`src/rtl/mips_multicycle_ctrl.sv`:
```
// Multicycle MIPS control unit for add/sub/addi/lw/sw/beq/bne with a configurable
// number of memory wait cycles. Outputs are registered except the branch pc_write.
module mips_multicycle_ctrl #(
  parameter int unsigned MEM_WAIT = 0
) (
  input  logic       clk,
  input  logic       rst_n,
  input  logic       start,
  input  logic       halt_req,
  input  logic [5:0] opcode,
  input  logic [5:0] funct,
  input  logic       zero,
  output logic       pc_write,
  output logic       i_or_d,
  output logic       mem_read,
  output logic       mem_write,
  output logic       ir_write,
  output logic       mem_to_reg,
  output logic       reg_dst,
  output logic       reg_write,
  output logic       alu_src_a,
  output logic [1:0] alu_src_b,
  output logic [1:0] alu_ctrl,
  output logic       pc_src,
  output logic       busy,
  output logic       instr_done,
  output logic       illegal
);

  typedef enum logic [3:0] {
    S_IDLE, S_FETCH, S_DECODE, S_EXEC_R, S_EXEC_ADDI, S_MEM_ADDR, S_MEM_RD,
    S_MEM_WB, S_MEM_WR, S_R_WB, S_ADDI_WB, S_BRANCH, S_ILLEGAL
  } state_t;

  localparam logic [2:0] LAST = 3'(MEM_WAIT);

  state_t     state, nxt;
  logic [2:0] cnt, cnt_nxt;
  logic       pc_write_q;
  logic       boundary_next;
  logic       stay_wait;

  always_comb begin
    nxt = state;
    boundary_next = 1'b0;
    unique case (state)
      S_IDLE:      if (start) nxt = S_FETCH;
      S_FETCH:     if (cnt == LAST) nxt = S_DECODE;
      S_DECODE: begin
        unique case (opcode)
          6'h00:        nxt = (funct == 6'h20 || funct == 6'h22) ? S_EXEC_R : S_ILLEGAL;
          6'h08:        nxt = S_EXEC_ADDI;
          6'h23, 6'h2B: nxt = S_MEM_ADDR;
          6'h04, 6'h05: nxt = S_BRANCH;
          default:      nxt = S_ILLEGAL;
        endcase
      end
      S_EXEC_R:    nxt = S_R_WB;
      S_EXEC_ADDI: nxt = S_ADDI_WB;
      S_MEM_ADDR:  nxt = (opcode == 6'h23) ? S_MEM_RD : S_MEM_WR;
      S_MEM_RD:    if (cnt == LAST) nxt = S_MEM_WB;
      S_MEM_WR:    if (cnt == LAST) boundary_next = 1'b1;
      S_R_WB, S_ADDI_WB, S_MEM_WB, S_BRANCH: boundary_next = 1'b1;
      S_ILLEGAL:   nxt = S_ILLEGAL;
      default:     nxt = S_IDLE;
    endcase
    // halt_req only matters once the current instruction has retired
    if (boundary_next) nxt = halt_req ? S_IDLE : S_FETCH;
  end

  // The counter advances only while a wait state repeats; any state change clears it
  always_comb begin
    stay_wait = (nxt == state) && (state == S_FETCH || state == S_MEM_RD || state == S_MEM_WR);
    if (stay_wait) cnt_nxt = (cnt == 3'd7) ? cnt : cnt + 3'd1;
    else           cnt_nxt = 3'd0;
  end

  always_ff @(posedge clk or negedge rst_n) begin
    if (!rst_n) begin
      state      <= S_IDLE;
      cnt        <= 3'd0;
      pc_write_q <= 1'b0;
      i_or_d     <= 1'b0;
      mem_read   <= 1'b0;
      mem_write  <= 1'b0;
      ir_write   <= 1'b0;
      mem_to_reg <= 1'b0;
      reg_dst    <= 1'b0;
      reg_write  <= 1'b0;
      alu_src_a  <= 1'b0;
      alu_src_b  <= 2'b00;
      alu_ctrl   <= 2'b00;
      pc_src     <= 1'b0;
      busy       <= 1'b0;
      instr_done <= 1'b0;
      illegal    <= 1'b0;
    end else begin
      state      <= nxt;
      cnt        <= cnt_nxt;
      pc_write_q <= 1'b0;
      i_or_d     <= 1'b0;
      mem_read   <= 1'b0;
      mem_write  <= 1'b0;
      ir_write   <= 1'b0;
      mem_to_reg <= 1'b0;
      reg_dst    <= 1'b0;
      reg_write  <= 1'b0;
      alu_src_a  <= 1'b0;
      alu_src_b  <= 2'b00;
      alu_ctrl   <= 2'b00;
      pc_src     <= 1'b0;
      instr_done <= 1'b0;
      illegal    <= 1'b0;
      busy       <= (nxt != S_IDLE) && (nxt != S_ILLEGAL);
      unique case (nxt)
        S_FETCH: begin
          mem_read  <= 1'b1;
          alu_src_b <= 2'b01;
          if (cnt_nxt == LAST) begin
            ir_write   <= 1'b1;
            pc_write_q <= 1'b1;
          end
        end
        S_DECODE:    alu_src_b <= 2'b11;
        S_EXEC_R: begin
          alu_src_a <= 1'b1;
          alu_ctrl  <= (funct == 6'h22) ? 2'b01 : 2'b00;
        end
        S_EXEC_ADDI, S_MEM_ADDR: begin
          alu_src_a <= 1'b1;
          alu_src_b <= 2'b10;
        end
        S_MEM_RD: begin
          mem_read <= 1'b1;
          i_or_d   <= 1'b1;
        end
        S_MEM_WR: begin
          i_or_d <= 1'b1;
          if (cnt_nxt == LAST) begin
            mem_write  <= 1'b1;
            instr_done <= 1'b1;
          end
        end
        S_MEM_WB: begin
          reg_write  <= 1'b1;
          mem_to_reg <= 1'b1;
          instr_done <= 1'b1;
        end
        S_R_WB: begin
          reg_write  <= 1'b1;
          reg_dst    <= 1'b1;
          instr_done <= 1'b1;
        end
        S_ADDI_WB: begin
          reg_write  <= 1'b1;
          instr_done <= 1'b1;
        end
        S_BRANCH: begin
          alu_src_a  <= 1'b1;
          alu_ctrl   <= 2'b01;
          pc_src     <= 1'b1;
          instr_done <= 1'b1;
        end
        S_ILLEGAL:   illegal <= 1'b1;
        default:     ;
      endcase
    end
  end

  // Branch decision needs the live zero flag, so this strobe is combinational in BRANCH
  assign pc_write = pc_write_q |
                    ((state == S_BRANCH) && ((opcode == 6'h05) ? ~zero : zero));

endmodule

```
`config.mk`:
```
export PLATFORM = ihp-sg13g2
export DESIGN_NAME = mips_multicycle_ctrl
export DESIGN_NICKNAME = d
export VERILOG_FILES = /design/src/rtl/mips_multicycle_ctrl.sv
export SDC_FILE = /design/constraint.sdc
export NUM_CORES = 1
export LEC_CHECK = 0
export BUFFER_PORTS_ARGS = -buffer_cell sg13g2_buf_2
export CORE_UTILIZATION = 54
export CTS_BUF_LIST = sg13g2_buf_8 sg13g2_buf_16
export CTS_CLUSTER_DIAMETER = 30
export CTS_CLUSTER_SIZE = 8
export DETAILED_ROUTE_END_ITERATION = 7
export PLACE_DENSITY_LB_ADDON = 0.1
export SYNTH_ARGS = -nofsm -noshare
export SYNTH_HDL_FRONTEND = slang
export SYNTH_SLANG_ARGS = --single-unit
```
`constraint.sdc`:
```
create_clock -name clk -period 1.65 [get_ports clk]
set_input_delay 0.0825 -clock clk [delete_from_list [all_inputs] [get_ports clk]]
set_output_delay 0.0825 -clock clk [all_outputs]
set_load 0.02 [all_outputs]
```
`ihp-sg13g2_excerpts/config.mk`:
```
# From ihp-sg13g2/config.mk (excerpt)
# A value set with ?= is a default, which the design's own settings replace.
export DONT_USE_CELLS += \
sg13g2_lgcp_1 \
sg13g2_sighold \
sg13g2_slgcp_1 \
sg13g2_dfrbp_2
export IO_PLACER_V ?= Metal2
export IO_PLACER_H ?= Metal3
export MIN_ROUTING_LAYER    ?= Metal2
export MAX_ROUTING_LAYER    ?= Metal5
```
`ihp-sg13g2_excerpts/tech.lef`:
```
# From ihp-sg13g2/lef/sg13g2_tech.lef (excerpt)
LAYER Metal1
  TYPE ROUTING ;
  DIRECTION HORIZONTAL ;
  PITCH 0.42 ;
  WIDTH 0.16 ;
END Metal1
LAYER Metal2
  TYPE ROUTING ;
  DIRECTION VERTICAL ;
  PITCH 0.48 ;
  WIDTH 0.20 ;
END Metal2
LAYER Metal3
  TYPE ROUTING ;
  DIRECTION HORIZONTAL ;
  PITCH 0.42 ;
  WIDTH 0.20 ;
END Metal3
LAYER Metal4
  TYPE ROUTING ;
  DIRECTION VERTICAL ;
  PITCH 0.48 ;
  WIDTH 0.20 ;
END Metal4
LAYER Metal5
  TYPE ROUTING ;
  DIRECTION HORIZONTAL ;
  PITCH 0.42 ;
  WIDTH 0.20 ;
END Metal5
# From ihp-sg13g2/lef/sg13g2_stdcell.lef (excerpt)
SITE CoreSite
  CLASS CORE ;
  SIZE 0.48 BY 3.78 ;
END CoreSite
```
`ihp-sg13g2_excerpts/setRC.tcl`:
```
# From ihp-sg13g2/setRC.tcl (excerpt)
# kohm/um and pF/um, for estimates until the routed wires are extracted.
set_layer_rc -layer Metal2 -resistance 2.53519E-03 -capacitance 1.69121E-04
set_layer_rc -layer Metal3 -resistance 1.54329E-03 -capacitance 1.82832E-04
set_layer_rc -layer Metal4 -resistance 6.31424E-04 -capacitance 1.66454E-04
set_layer_rc -layer Metal5 -resistance 6.84051E-04 -capacitance 8.57431E-05
set_wire_rc -signal -resistance 2.07259E-03 -capacitance 1.73072E-04
set_wire_rc -clock -resistance 2.48603E-03 -capacitance 1.44812E-04
```
`ihp-sg13g2_excerpts/cells.lib`:
```
/* An excerpt, not the whole library; the values are those that the flow read. It holds, for a
   selection of cell families, the type with the most total area after synthesis (run 1). Some cells
   of the worst setup path after synthesis (run 1) are included. Some of that path's arcs have their
   delay table, with only the index points near the path's slews and loads. Other cells, attributes
   and tables are omitted. */
/* ihp-sg13g2/lib/sg13g2_stdcell_typ_1p20V_25C.lib */
library (sg13g2_stdcell_typ_1p20V_25C) {
  delay_model : table_lookup;
  capacitive_load_unit (1,pf);
  leakage_power_unit : "1pW";
  time_unit : "1ns";
  voltage_unit : "1V";
  nom_temperature : 25;
  nom_voltage : 1.2;
  operating_conditions (sg13g2_stdcell_typ_1p20V_25C) {
    process : 1;
    temperature : 25;
    voltage : 1.2;
  }
  lu_table_template (TIMING_DELAY_7x7ds1) {
    variable_1 : input_net_transition;
    variable_2 : total_output_net_capacitance;
  }
  cell (sg13g2_a21oi_1) {
    area : 9.072;
    cell_leakage_power : 114.477;
    pin (Y) {
      direction : "output";
      function : "!((A1*A2)+B1)";
    }
    pin (A1) {
      direction : "input";
      capacitance : 0.00301392;
      rise_capacitance : 0.00298592;
      fall_capacitance : 0.00304192;
    }
    pin (A2) {
      direction : "input";
      capacitance : 0.00304949;
      rise_capacitance : 0.00309582;
      fall_capacitance : 0.00300316;
    }
    pin (B1) {
      direction : "input";
      capacitance : 0.00287829;
      rise_capacitance : 0.0029488;
      fall_capacitance : 0.00280779;
    }
  }
  cell (sg13g2_and2_2) {
    area : 10.8864;
    pin (X) {
      direction : "output";
      function : "(A*B)";
      timing () {
        related_pin : "B";
        timing_sense : positive_unate;
        timing_type : combinational;
        cell_fall (TIMING_DELAY_7x7ds1) {
          index_1 ("0.0186, 0.0966");
          index_2 ("0.001, 0.0468");
          values ( \
            "0.074497, 0.139171", \
            "0.114146, 0.179688" \
          );
        }
      }
    }
    pin (A) {
      direction : "input";
      capacitance : 0.00253864;
      rise_capacitance : 0.00254264;
      fall_capacitance : 0.00253463;
    }
    pin (B) {
      direction : "input";
      capacitance : 0.00255322;
      rise_capacitance : 0.00261141;
      fall_capacitance : 0.00249503;
    }
  }
  cell (sg13g2_dfrbpq_1) {
    area : 48.9888;
    cell_leakage_power : 510.516;
    pin (Q) {
      direction : "output";
      function : "IQ";
      timing () {
        related_pin : "CLK";
        timing_sense : non_unate;
        timing_type : rising_edge;
        cell_fall (TIMING_DELAY_7x7ds1) {
          index_1 ("0.0186, 0.0966, 0.174");
          index_2 ("0.001, 0.0234, 0.039");
          values ( \
            "0.154285, 0.209118, 0.243731", \
            "0.191894, 0.246853, 0.281603", \
            "0.217177, 0.272107, 0.306819" \
          );
        }
      }
    }
    pin (CLK) {
      direction : "input";
      capacitance : 0.00276968;
      rise_capacitance : 0.00296935;
      fall_capacitance : 0.00253673;
    }
    pin (D) {
      direction : "input";
      capacitance : 0.00141962;
      rise_capacitance : 0.00140953;
      fall_capacitance : 0.00142972;
    }
    pin (RESET_B) {
      direction : "input";
      capacitance : 0.00508666;
      rise_capacitance : 0.00509659;
      fall_capacitance : 0.00507838;
    }
    ff (IQ,IQN) {
      clear : "RESET_B'";
      clocked_on : "CLK";
      next_state : "D";
    }
  }
  cell (sg13g2_nor2_1) {
    area : 7.2576;
    cell_leakage_power : 82.9235;
    pin (Y) {
      direction : "output";
      function : "!(A+B)";
    }
    pin (A) {
      direction : "input";
      capacitance : 0.00304068;
      rise_capacitance : 0.00301218;
      fall_capacitance : 0.00306918;
    }
    pin (B) {
      direction : "input";
      capacitance : 0.00291906;
      rise_capacitance : 0.00299277;
      fall_capacitance : 0.00284534;
    }
  }
  cell (sg13g2_nor4_2) {
    area : 21.7728;
    pin (Y) {
      direction : "output";
      function : "!(A+B+C+D)";
      timing () {
        related_pin : "B";
        timing_sense : negative_unate;
        timing_type : combinational;
        cell_rise (TIMING_DELAY_7x7ds1) {
          index_1 ("0.0186, 0.0966");
          index_2 ("0.001, 0.0468");
          values ( \
            "0.106402, 0.381209", \
            "0.131772, 0.407908" \
          );
        }
      }
    }
    pin (A) {
      direction : "input";
      capacitance : 0.00575888;
      rise_capacitance : 0.00569235;
      fall_capacitance : 0.0058254;
    }
    pin (B) {
      direction : "input";
      capacitance : 0.00571716;
      rise_capacitance : 0.00569981;
      fall_capacitance : 0.0057345;
    }
    pin (C) {
      direction : "input";
      capacitance : 0.00567206;
      rise_capacitance : 0.00570015;
      fall_capacitance : 0.00564397;
    }
    pin (D) {
      direction : "input";
      capacitance : 0.00553397;
      rise_capacitance : 0.00571868;
      fall_capacitance : 0.00534926;
    }
  }
  cell (sg13g2_o21ai_1) {
    area : 9.072;
    cell_leakage_power : 126.64;
    pin (Y) {
      direction : "output";
      function : "!((A1+A2)*B1)";
    }
    pin (A1) {
      direction : "input";
      capacitance : 0.00337155;
      rise_capacitance : 0.00346418;
      fall_capacitance : 0.00327892;
    }
    pin (A2) {
      direction : "input";
      capacitance : 0.0033406;
      rise_capacitance : 0.00352754;
      fall_capacitance : 0.00315366;
    }
    pin (B1) {
      direction : "input";
      capacitance : 0.00320963;
      rise_capacitance : 0.00329962;
      fall_capacitance : 0.00311964;
    }
  }
  cell (sg13g2_or4_1) {
    area : 14.5152;
    pin (X) {
      direction : "output";
      function : "(A+B+C+D)";
      timing () {
        related_pin : "A";
        timing_sense : positive_unate;
        timing_type : combinational;
        cell_fall (TIMING_DELAY_7x7ds1) {
          index_1 ("0.0186, 0.0966");
          index_2 ("0.001, 0.0234, 0.039");
          values ( \
            "0.186325, 0.273292, 0.314355", \
            "0.21251, 0.299456, 0.341238" \
          );
        }
      }
    }
    pin (A) {
      direction : "input";
      capacitance : 0.00258785;
      rise_capacitance : 0.00260102;
      fall_capacitance : 0.00257468;
    }
    pin (B) {
      direction : "input";
      capacitance : 0.00249715;
      rise_capacitance : 0.00253225;
      fall_capacitance : 0.00246206;
    }
    pin (C) {
      direction : "input";
      capacitance : 0.00246439;
      rise_capacitance : 0.00251537;
      fall_capacitance : 0.00241342;
    }
    pin (D) {
      direction : "input";
      capacitance : 0.00238229;
      rise_capacitance : 0.00248657;
      fall_capacitance : 0.00227801;
    }
  }
}
```
# ---- Cells and area after synthesis (run 1), for the excerpt's cell types
# cell_type n area_um2
set synth_cells_by_type {}
lappend synth_cells_by_type {dfrbpq_1 22 1077.8}
lappend synth_cells_by_type {o21ai_1 15 136.1}
lappend synth_cells_by_type {a21oi_1 12 108.9}
lappend synth_cells_by_type {nor2_1 14 101.6}
lappend synth_cells_by_type {nor4_2 3 65.3}
lappend synth_cells_by_type {or4_1 2 29.0}
lappend synth_cells_by_type {and2_2 1 10.9}
lappend synth_cells_by_type {{other types (26)} 85 860.0}
lappend synth_cells_by_type {total 154 2389.5}

# ---- Slew, load and delay along the worst setup path after synthesis (run 1)
# OpenSTA, ideal clock, no wires.
dict set report synth_path_start {
  kind {reg2reg}
  launch_clock_arrival_ns 0.0000
}
# cell_type pins edge_in_out in_slew_ns fanout load_cap_pF arc_delay_ns out_arrival_ns
set synth_arcs {}
lappend synth_arcs {dfrbpq_1 CLK->Q rise->fall 0.0000 6 0.0189 0.1892 0.1892}
lappend synth_arcs {nor2b_2 B_N->Y fall->fall 0.0659 4 0.0115 0.1062 0.2953}
lappend synth_arcs {and2_2 B->X fall->fall 0.0402 5 0.0142 0.1042 0.3995}
lappend synth_arcs {or4_1 A->X fall->fall 0.0379 2 0.0082 0.2207 0.6203}
lappend synth_arcs {nor4_2 B->Y fall->rise 0.0587 4 0.0150 0.2036 0.8239}
lappend synth_arcs {and2_1 B->X rise->rise 0.1905 1 0.0031 0.1327 0.9566}
lappend synth_arcs {a221oi_1 B2->Y rise->fall 0.0311 1 0.0014 0.0566 1.0132}
dict set report synth_capture {
  t_arrival_ns 1.0132
  t_required_ns 1.5098
  setup_slack_ns 0.4967
}

==> reports/qor.csv, run 1 <==
metric;value;unit
status;completed;
cp_slowest_stage_delay;270;ps
syn-mean-instance-area;15.5;sq um
dr.pass1.iters;4;
placedCellCount;189;
cp_slowest_cell;nand4_1;
p_sw;791;uW
synth_top_area_share;0.451;
drv_fanout;0;
combPwrFrac;0.408;
max-clock-path-buffers;2;
dieArea;0.0103;sq mm
fillCellCount;224;
p_leak;106;nW
synth_flop_cell;dfrbpq_1;
p_seq_frac;0.438;
io_pins;34;
synth_area_leaders;dfrbpq_1, o21ai_1, a21oi_1, nor2_1, nand2_1;
ctsResizeCount;0;
antenna_found_initial;0;
crit_cells;7;
h-tree-depth;2;
cp_num_buf_inv;2;
crit_chain;buf_2 -> buf_1 -> nor3_1 -> o21ai_1 -> nand4_1 -> o21ai_1 -> a221oi_1;
worstMarginPinSlew;335;ps
power_density;837;mW/mm^2
cts_root_buffer;buf_8;
rrSetupSlack;210;ps
timing.final.max_slew_violations;0;
skew;0.860;ps
r2r_end;cnt[0];
syn2layout_area_growth;17.1;%
synth_cells;154;
drc;0;
path_max_fanout;8;
cts_tree;built;
place_hpwl;4170;microns
fmax;695;MHz
endpoint;cnt[0];
first_global_vias;1280;
via_per_inst;6.80;
start_kind;flop;
numPortBuffers;32;
drt_wl_total;5130;microns
hold_viol_final;0;
ys_ff_latch;22;
rsz0062_at_grt;false;
drive_above_1_share;0.255;
clock_power_share;0.155;
cp.arrival;1440;ps
dp_worst_setup_slack;248;ps
fin_crit_sh;0.872;
setup_ws;211;ps
cts_made_buffers;5;
cts_hold_buf;0;
top_regs;state: 4 flops, cnt: 3 flops, alu_src_b: 2 flops;
largest_reg_flops;4;
synth_common_cells;dfrbpq_1, o21ai_1, nor2_1;
cts.sinks;22;
r2r_cells;7;
finalSetupViolCount;0;
syn_area;0.00239;sq mm
clk_pin_slew;30;ps
swShare;0.338;
tns;0;ps
grt_max_degree;9;
crit_family;compound AO/OA/AOI/OAI gates;
seq_area_frac_synth;0.451;
instances_no_fill;196;
crit_path_start;state[1];
worstPathRequired;1650;ps
grt-ovfl-total;0;
drt_iter0_markers;173;
cts_setup_buffers;0;
grt_usage;0.0721;
placementRows;17;
start_util;0.561;
grt_pass1_wl;8290;microns
num_vias;1333;
diodes;0;
drv_cap;0;
core-area;0.00426;sq mm
nWellTaps;0;
yosysMostFrequentCell;dfrbpq_1;
regMostFlops;state;
die_w;102;microns
hold_path_class;input pin to flop;
p_int;1.55;mW
finalNetCount;213;
ir_drop;31.3;mV
synth_nets;171;
die_h;102;microns
synth_top_area_cell;dfrbpq_1;
period_needed;1440;ps
clk_latency;140;ps
cpMostUsedCell;o21ai_1;
avgRoutedWirePerCell;26.2;microns
max_slew_margin;0.866;
yosysUniqueCellTypes;33;
gp_congestion;0.511;
synth_warnings;1;
endpoint_kind;flop;
ant_nets;0;
rr_startpoint;state[1];
path_class;flop to flop;
per-stage QoR:
| step | total power, mW | hold slack [ps] | utilization | instance area (sq um) |
|---|---|---|---|---|
| after floorplan | 1.71 | 165 | - | 2390 |
| after global placement | 1.95 | 246 | 0.627 | 2670 |
| after detailed placement | 1.97 | 251 | 0.627 | 2670 |
| after CTS | 2.33 | 99.7 | 0.657 | 2800 |
| after global routing | 2.48 | 117 | 0.657 | 2800 |
| final | 2.34 | 107 | 0.657 | 2800 |
cells in the final DEF (no fill, tap or decap), drive strengths merged:
master,instances
and3,1
and2,7
nor4,5
buf,47
a21oi,13
tielo,1
inv,5
nor2,15
nand4,3
nand2,12
nand3,6
or3,2
nand3b,2
dfrbpq,22
nor2b,11
nand2b,6
and4,1
xnor2,1
o21ai,15
or2,5
a22oi,2
or4,2
a221oi,5
nor3,7
routing by layer:
metal	routed length [microns]	share of wire	track usage	up-vias
Metal1	-	-	-	644
Metal3	2270	0.44	0.108	56
Metal5	0	0	0	-
Metal4	278	0.054	0	0
Metal2	2580	0.50	0.192	633
worst reg2reg max path: cells and delay by family (launching register included):
kind	cells	stage delay, ps
flops	1	230
compound gates	3	440
buf+inv	2	290
simple gates	2	340
logic make-up after synthesis:
family,count (synthesis),synth area share
and+or+nand+nor,85,0.349
AOI/OAI and AO/OA,35,0.148
DFF,22,0.451
buffers and inverters,10,0.0433
xor gates and xnor gates,1,0.00607
other,1,0.00304
power by group through the flow:
stage | Clock [mW] | Combinational [mW] | Sequential (mW)
final | 0.362 | 0.954 | 1.03
after global routing | 0.391 | 1.05 | 1.04
after CTS | 0.367 | 0.943 | 1.02
after detailed placement | 0 | 0.938 | 1.03
after global placement | 0 | 0.923 | 1.03
after floorplan | 0 | 0.643 | 1.07
final cells by class:
type	count	area, sq um	area share
inverters	3	16.3	0.00584
tie cells	1	7.26	0.00259
clock inverters	2	10.9	0.00389
flip-flops and latches	22	1080	0.385
multi-input cells	121	1200	0.429
repair buffers	42	367	0.131
clock buffers	5	118	0.0422
how the worst min path moves through the flow:
stage	start	to	slack (ps)	cells past startpoint
final	halt_req	busy	110	2
after global routing	halt_req	busy	120	2
after CTS	halt_req	busy	100	2
after detailed placement	halt_req	busy	250	2
after global placement	halt_req	busy	250	2
after floorplan	halt_req	busy	160	1
Note: power is estimated with default switching activity, not from simulation.
==> inputs of run 2 (changes only) <==
==> constraint.sdc (replaced) <==
create_clock -name clk -period 1.61 [get_ports clk]
set_input_delay 0.0805 -clock clk [delete_from_list [all_inputs] [get_ports clk]]
set_output_delay 0.0805 -clock clk [all_outputs]
set_load 0.02 [all_outputs]
==> run 2 against run 1 <==
Sequential cell count unchanged. Clock power up 2%. Utilization increased by 0.77 points. Critical path depth unchanged. Global-route usage unchanged. Power increased by 2.3%. Worst hold slack hardly changed. Register-to-register slack better by 70 ps. Final area is 1.2% higher. Critical path type unchanged. Largest power group unchanged.
==> reports/qor.csv, run 2 (synthesis gave the netlist of run 1 again) <==
metric;value;unit;change
status;completed;;
path_max_fanout;8;;unchanged
dr.pass1.iters;4;;unchanged
stdcell_area;0.00283;sq mm;+1.2%
cts_hold_buf;0;;unchanged
num_vias;1295;;-2.9%
finalNetCount;218;;+2.3%
first_global_vias;1290;;+0.78%
ir_drop;5.44;mV;-83%
final_common_cell;buf_2;;
avgRoutedWirePerCell;25.0;microns;-4.7%
io_pins;34;;unchanged
setup_ws;277;ps;+65.4 ps
p_total;2.40;mW;+2.3%
post_dp_cell_area;0.00270;sq mm;+1.2%
grt_max_degree;9;;unchanged
cts_tree;built;;
start_kind;flop;;
nWellTaps;0;;unchanged
dr_wl_metal4;297;microns;+6.8%
skew;1.87;ps;+1.01 ps
max_slew_margin;0.881;;+0.0146
cts_setup_buffers;0;;unchanged
worstMarginPinSlew;298;ps;-36.6 ps
die_h;102;microns;unchanged
crit_path_start;state[0];;
syn2layout_area_growth;18.5;%;
drt_iter0_markers;145;;-16%
grt-ovfl-total;0;;unchanged
max-clock-path-buffers;2;;unchanged
largest_reg_flops;4;;unchanged
tns;0;ps;unchanged
dr.max_layer_used;Metal4;;
rsz0062_at_grt;false;;
rr_startpoint;state[0];;
worstPathRequired;1620;ps;-30 ps
crit_chain;buf_1 -> nor2b_1 -> nand3_1 -> or2_1 -> and4_2 -> or4_1 -> o21ai_1;;
wl_metal2;2570;microns;-0.54%
period_needed;1330;ps;-105 ps
grt_pass1_wl;8390;microns;+1.2%
core-area;0.00426;sq mm;unchanged
fmax;750;MHz;+7.9%
cp_slowest_cell;dfrbpq_1;;
drt_wl_total;5020;microns;-2.3%
power_density;846;mW/mm^2;+1.2%
cts_made_buffers;5;;unchanged
metal3_length;2150;microns;-5.4%
endpoint_kind;flop;;
drv_cap;0;;unchanged
timing.final.max_slew_violations;0;;unchanged
cp_num_buf_inv;1;;-1
cp_slowest_stage_delay;240;ps;-30 ps
place_hpwl;4090;microns;-1.7%
antenna_found_initial;0;;unchanged
drc;0;;unchanged
diodes;0;;unchanged
ant_nets;0;;unchanged
dp_worst_setup_slack;271;ps;+23.3 ps
cts.sinks;22;;unchanged
drive_above_1_share;0.239;;-0.0163
drv_fanout;0;;unchanged
grt_usage;0.0721;;unchanged
cts_root_buffer;buf_8;;
crit_family;simple AND/OR/NAND/NOR gates;;
die_w;102;microns;unchanged
clk_pin_slew;30;ps;about the same
hold_viol_final;0;;unchanged
hold-worst-slack;107;ps;+0.489 ps
p_leak;104;nW;-1.9%
path_class;flop to flop;;
min_from;halt_req;;
ctsResizeCount;0;;unchanged
hold_path_class;input pin to flop;;
start_util;0.561;;unchanged
h-tree-depth;2;;unchanged
dieArea;0.0103;sq mm;unchanged
via_per_inst;6.44;;-5.3%
clk_latency;140;ps;about the same
numPortBuffers;32;;unchanged
top_regs;state: 4 flops, cnt: 3 flops, alu_src_b: 2 flops;;
final_cell_mix;buf_2, dfrbpq_1, o21ai_1, buf_1, nor2_1;;
regMostFlops;state;;
fin_crit_sh;0.828;;-0.0438
finalSetupViolCount;0;;unchanged
placementRows;17;;unchanged
gp_congestion;0.513;;+0.51%
cp.arrival;1340;ps;-100 ps
[run 2: through the flow]
stage,utilization,instances
3_3_place_gp,0.635,194
3_5_place_dp,0.635,194
4_1_cts,0.665,201
2_1_floorplan,-,154
6_report,0.665,201
5_1_grt,0.665,201
[run 2: worst paths after layout]
kind,endpoint,slack [ps],depth (start not counted)
max,instr_done,280,7
min,busy,110,2
max reg2reg,instr_done,280,7
min reg2reg,cnt[2],330,2
max in group asynchronous,state[0],1100,2
min in group asynchronous,pc_write_q,180,1
[run 2: per-layer routing]
metal / vias up / global-route usage
Metal4: 0 / 0.00141
Metal3: 50 / 0.107
Metal5: - / 0
Metal1: 660 / -
Metal2: 585 / 0.192
[run 2: layout make-up]
type / count / area (sq um)
Sequential cell: 22 / 1080
Multi-Input combinational cell: 121 / 1200
Clock buffer: 5 / 118
Fill cell: 218 / 1430
Tie cell: 1 / 7.26
Inverter: 3 / 16.3
Clock inverter: 2 / 10.9
Timing Repair Buffer: 47 / 399
[run 2: worst reg2reg max path, delay by kind of cell (launching register included)]
family / cells / stage delay [ps]
AO/OA/AOI/OAI: 1 / 100
buffers and inverters: 1 / 120
flip-flops: 1 / 240
AND/OR/NAND/NOR: 5 / 740
[run 2: report_power, final]
| group | internal [mW] | switching [mW] | total [mW] |
|---|---|---|---|
| sequential | 0.982 | 0.0665 | 1.05 |
| combinational | 0.390 | 0.590 | 0.980 |
| clock | 0.232 | 0.135 | 0.368 |
| total | 1.60 | 0.792 | 2.40 |
==> inputs of run 3 (changes only) <==
--- a/config.mk
+++ b/config.mk
@@ -5,8 +5,9 @@
 export SDC_FILE = /design/constraint.sdc
 export NUM_CORES = 1
 export LEC_CHECK = 0
+export ABC_AREA = 1
 export BUFFER_PORTS_ARGS = -buffer_cell sg13g2_buf_2
-export CORE_UTILIZATION = 54
+export CORE_UTILIZATION = 49
 export CTS_BUF_LIST = sg13g2_buf_8 sg13g2_buf_16
 export CTS_CLUSTER_DIAMETER = 30
 export CTS_CLUSTER_SIZE = 8
==> constraint.sdc (replaced) <==
create_clock -name clk -period 1.1 [get_ports clk]
set_input_delay 0.055 -clock clk [delete_from_list [all_inputs] [get_ports clk]]
set_output_delay 0.055 -clock clk [all_outputs]
set_load 0.02 [all_outputs]
==> run 3 against run 2 <==
The run now ends with negative setup slack unresolved. Critical path depth increased by 4. Via count grew 4.1%. Critical endpoint is now cnt[2]. Sequential power grew 49%. Final cell count is 28% higher. Wire length increased by 4.2%. Largest cell class unchanged.
==> reports/qor.csv, run 3 <==
metric;value;unit;change
status;finished, violations left;;
violations;negative setup slack;;
cts_tree;built;;
cp_slowest_stage_delay;190;ps;-50 ps
dieArea;0.0108;sq mm;+4.7%
dr.pass1.iters;4;;unchanged
start_kind;flop;;
dp_worst_setup_slack;-149;ps;-420 ps
fin_crit_sh;1.17;;+0.341
endpoint_kind;flop;;
synth_nets;183;;+7.0%
synth_common_cells;nand2_1, dfrbpq_1, inv_1, nand3_1, nand2_2;;
final_cell_mix;buf_1, buf_2, nand2_2;;
gp_congestion;0.525;;+2.3%
yosysUniqueCellTypes;22;;-33%
grt_pass1_wl;8370;microns;-0.18%
finalSetupViolCount;13;;+13
crit_chain;inv_2 -> nand2b_1 -> nor2_2 -> nand2_2 -> nand3_1 -> nor2_2 -> nand2_2 -> nand3_1 -> nand2_2 -> nand2_2 -> nor3_2;;
synth_warnings;1;;unchanged
synth_area_leaders;dfrbpq_1, nand2_1, nand2_2, nand3_1, nor2_2;;
drive_above_1_share;0.405;;+0.166
top_regs;state: 4 flops, cnt: 3 flops, alu_src_b: 2 flops;;
clk_latency;140;ps;about the same
antenna_found_initial;0;;unchanged
cts_made_buffers;5;;unchanged
p_leak;98.1;nW;-5.4%
num_vias;1348;;+4.1%
avgRoutedWirePerCell;20.3;microns;-18%
max-clock-path-buffers;2;;unchanged
cts_root_buffer;buf_8;;
regArea;0.00109;sq mm;+0.84%
multi_input_area;0.00114;sq mm;-4.8%
skew;3.10;ps;+1.23 ps
cpMostUsedCell;nand2_2;;
io_pins;34;;unchanged
grt-ovfl-total;0;;unchanged
syn-mean-instance-area;14.0;sq um;-9.7%
ys_ff_latch;22;;unchanged
die_h;104;microns;+2.3%
grt_max_degree;9;;unchanged
die_w;104;microns;+2.3%
yosysMostFrequentCell;nand2_1;;
max_slew_margin;0.916;;+0.0352
drt_wl_total;5230;microns;+4.2%
hold-worst-slack;124;ps;+16.5 ps
finalNetCount;274;;+26%
path_class;flop to flop;;
timing.final.max_slew_violations;0;;unchanged
synth_comb_area_leader;simple AND/OR/NAND/NOR gates;;
worstMarginPinSlew;210;ps;-88.3 ps
ir_drop;13.7;mV;+150%
synth_top_area_cell;dfrbpq_1;;
cts.sinks;22;;unchanged
start_util;0.527;;-0.0340
nWellTaps;0;;unchanged
h-tree-depth;2;;unchanged
setup_ws;-186;ps;-462 ps
via_per_inst;5.25;;-19%
grt_usage;0.0709;;-0.00128
syn2layout_area_growth;39.5;%;
core-area;0.00441;sq mm;+3.6%
synthXorXnorAreaFrac;0.00624;;+0.000166
numPortBuffers;32;;unchanged
worstPathRequired;1110;ps;-510 ps
drc;0;;unchanged
final_common_cell;buf_1;;
synth_top_area_share;0.463;;+0.0123
largest_reg_flops;4;;unchanged
place_hpwl;4010;microns;-2.1%
drv_fanout;0;;unchanged
drt_iter0_markers;103;;-29%
first_global_vias;1356;;+5.1%
ant_nets;0;;unchanged
hold_path_class;input pin to flop;;
synth_compound_area_frac;0.0406;;-0.107
synth_flop_cell;dfrbpq_1;;
placementRows;17;;unchanged
synth_cells;166;;+7.8%
hold_viol_final;0;;unchanged
regMostFlops;state;;
seq_area_frac_synth;0.463;;+0.0123
cp_slowest_cell;dfrbpq_2;;
cts_hold_buf;0;;unchanged
fillCellCount;202;;-7.3%
fmax;778;MHz;+3.7%
cp.arrival;1290;ps;-50 ps
power_density;1260;mW/mm^2;+49%
path_max_fanout;4;;-4
rsz0062_at_grt;true;;
drv_cap;0;;unchanged
period_needed;1290;ps;-47.7 ps
diodes;0;;unchanged
syn_area;0.00233;sq mm;-2.7%
synthSimpleGateAreaFrac;0.408;;+0.0594
yosys-mux-area-fraction;0;;unchanged
clk_pin_slew;30;ps;about the same
-- run 3: cell count changes after synthesis, sizes merged, moves of 6 or more --
cell,delta
o21ai,-10
nor2,+10
a21oi,-9
nand2,+31
inv,+22
nand3,+12
and2,-6
-- run 3: through the flow --
step           total power, mW  TNS (ps)  cell area, sq um  utilization  instances
2_1_floorplan             2.57         0              2330            -        166
3_3_place_gp              3.15     -1040              2920        0.662        242
3_5_place_dp              3.18     -1350              2920        0.662        242
4_1_cts                   3.88      -904              3150        0.715        253
5_1_grt                   4.34     -3360              3250        0.736        257
6_report                  4.10     -1780              3250        0.736        257
-- run 3: critical path, delay by kind of cell, from the launching register on --
family,cells,cell delay [ps]
flip-flops,1,190
AND/OR/NAND/NOR,10,930
buffers and inverters,1,30
-- run 3: layout make-up --
| class | instances | area share |
|---|---|---|
| tie cells | 1 | 0.00224 |
| multi-input cells | 116 | 0.352 |
| repair buffers | 86 | 0.221 |
| inverters | 25 | 0.0503 |
| clock inverters | 2 | 0.00335 |
| flip-flops and latches | 22 | 0.335 |
| clock buffers | 5 | 0.0363 |
-- run 3: routing by layer --
metal / share of wire / GRT usage / vias up / wire length (microns)
Metal1: - / - / 717 / -
Metal2: 0.51 / 0.185 / 578 / 2680
Metal3: 0.42 / 0.103 / 51 / 2210
Metal4: 0.064 / 0.00631 / 2 / 337
Metal5: 0 / 0 / - / 0
-- run 3: cells by family (layout without fill, tap and decap cells) --
group / Yosys count / count (layout)
AO/OA/AOI/OAI: 10 / 10
AND/OR/NAND/NOR: 105 / 105
buffers and inverters: 27 / 118
other: 1 / 1
flip-flops: 22 / 22
XOR/XNOR: 1 / 1
-- run 3: power by group --
part | switching, mW | internal (mW)
Combinational | 1.15 | 0.833
Sequential | 0.104 | 1.46
Clock | 0.205 | 0.340
Total | 1.46 | 2.63
-- run 3: timing repair --
item / 4_1_cts / 5_1_grt
endpoints found under the setup margin: 14 / 17
gates resized for setup: 21 / 12
setup buffers: 4 / 4
pin swaps: 13 / 11
-- run 3: path summary, 6_finish.rpt --
check,from,endpoint,slack (ps),depth (start not counted)
setup / recovery,cnt[0],cnt[2],-190,11
setup reg to reg,cnt[0],cnt[2],-190,11
max in group asynchronous,rst_n,mem_write,670,2
hold reg to reg,state[1],reg_dst,430,3
min in group asynchronous,rst_n,alu_src_b[0],150,1
hold / removal,funct[1],alu_ctrl[0],120,3
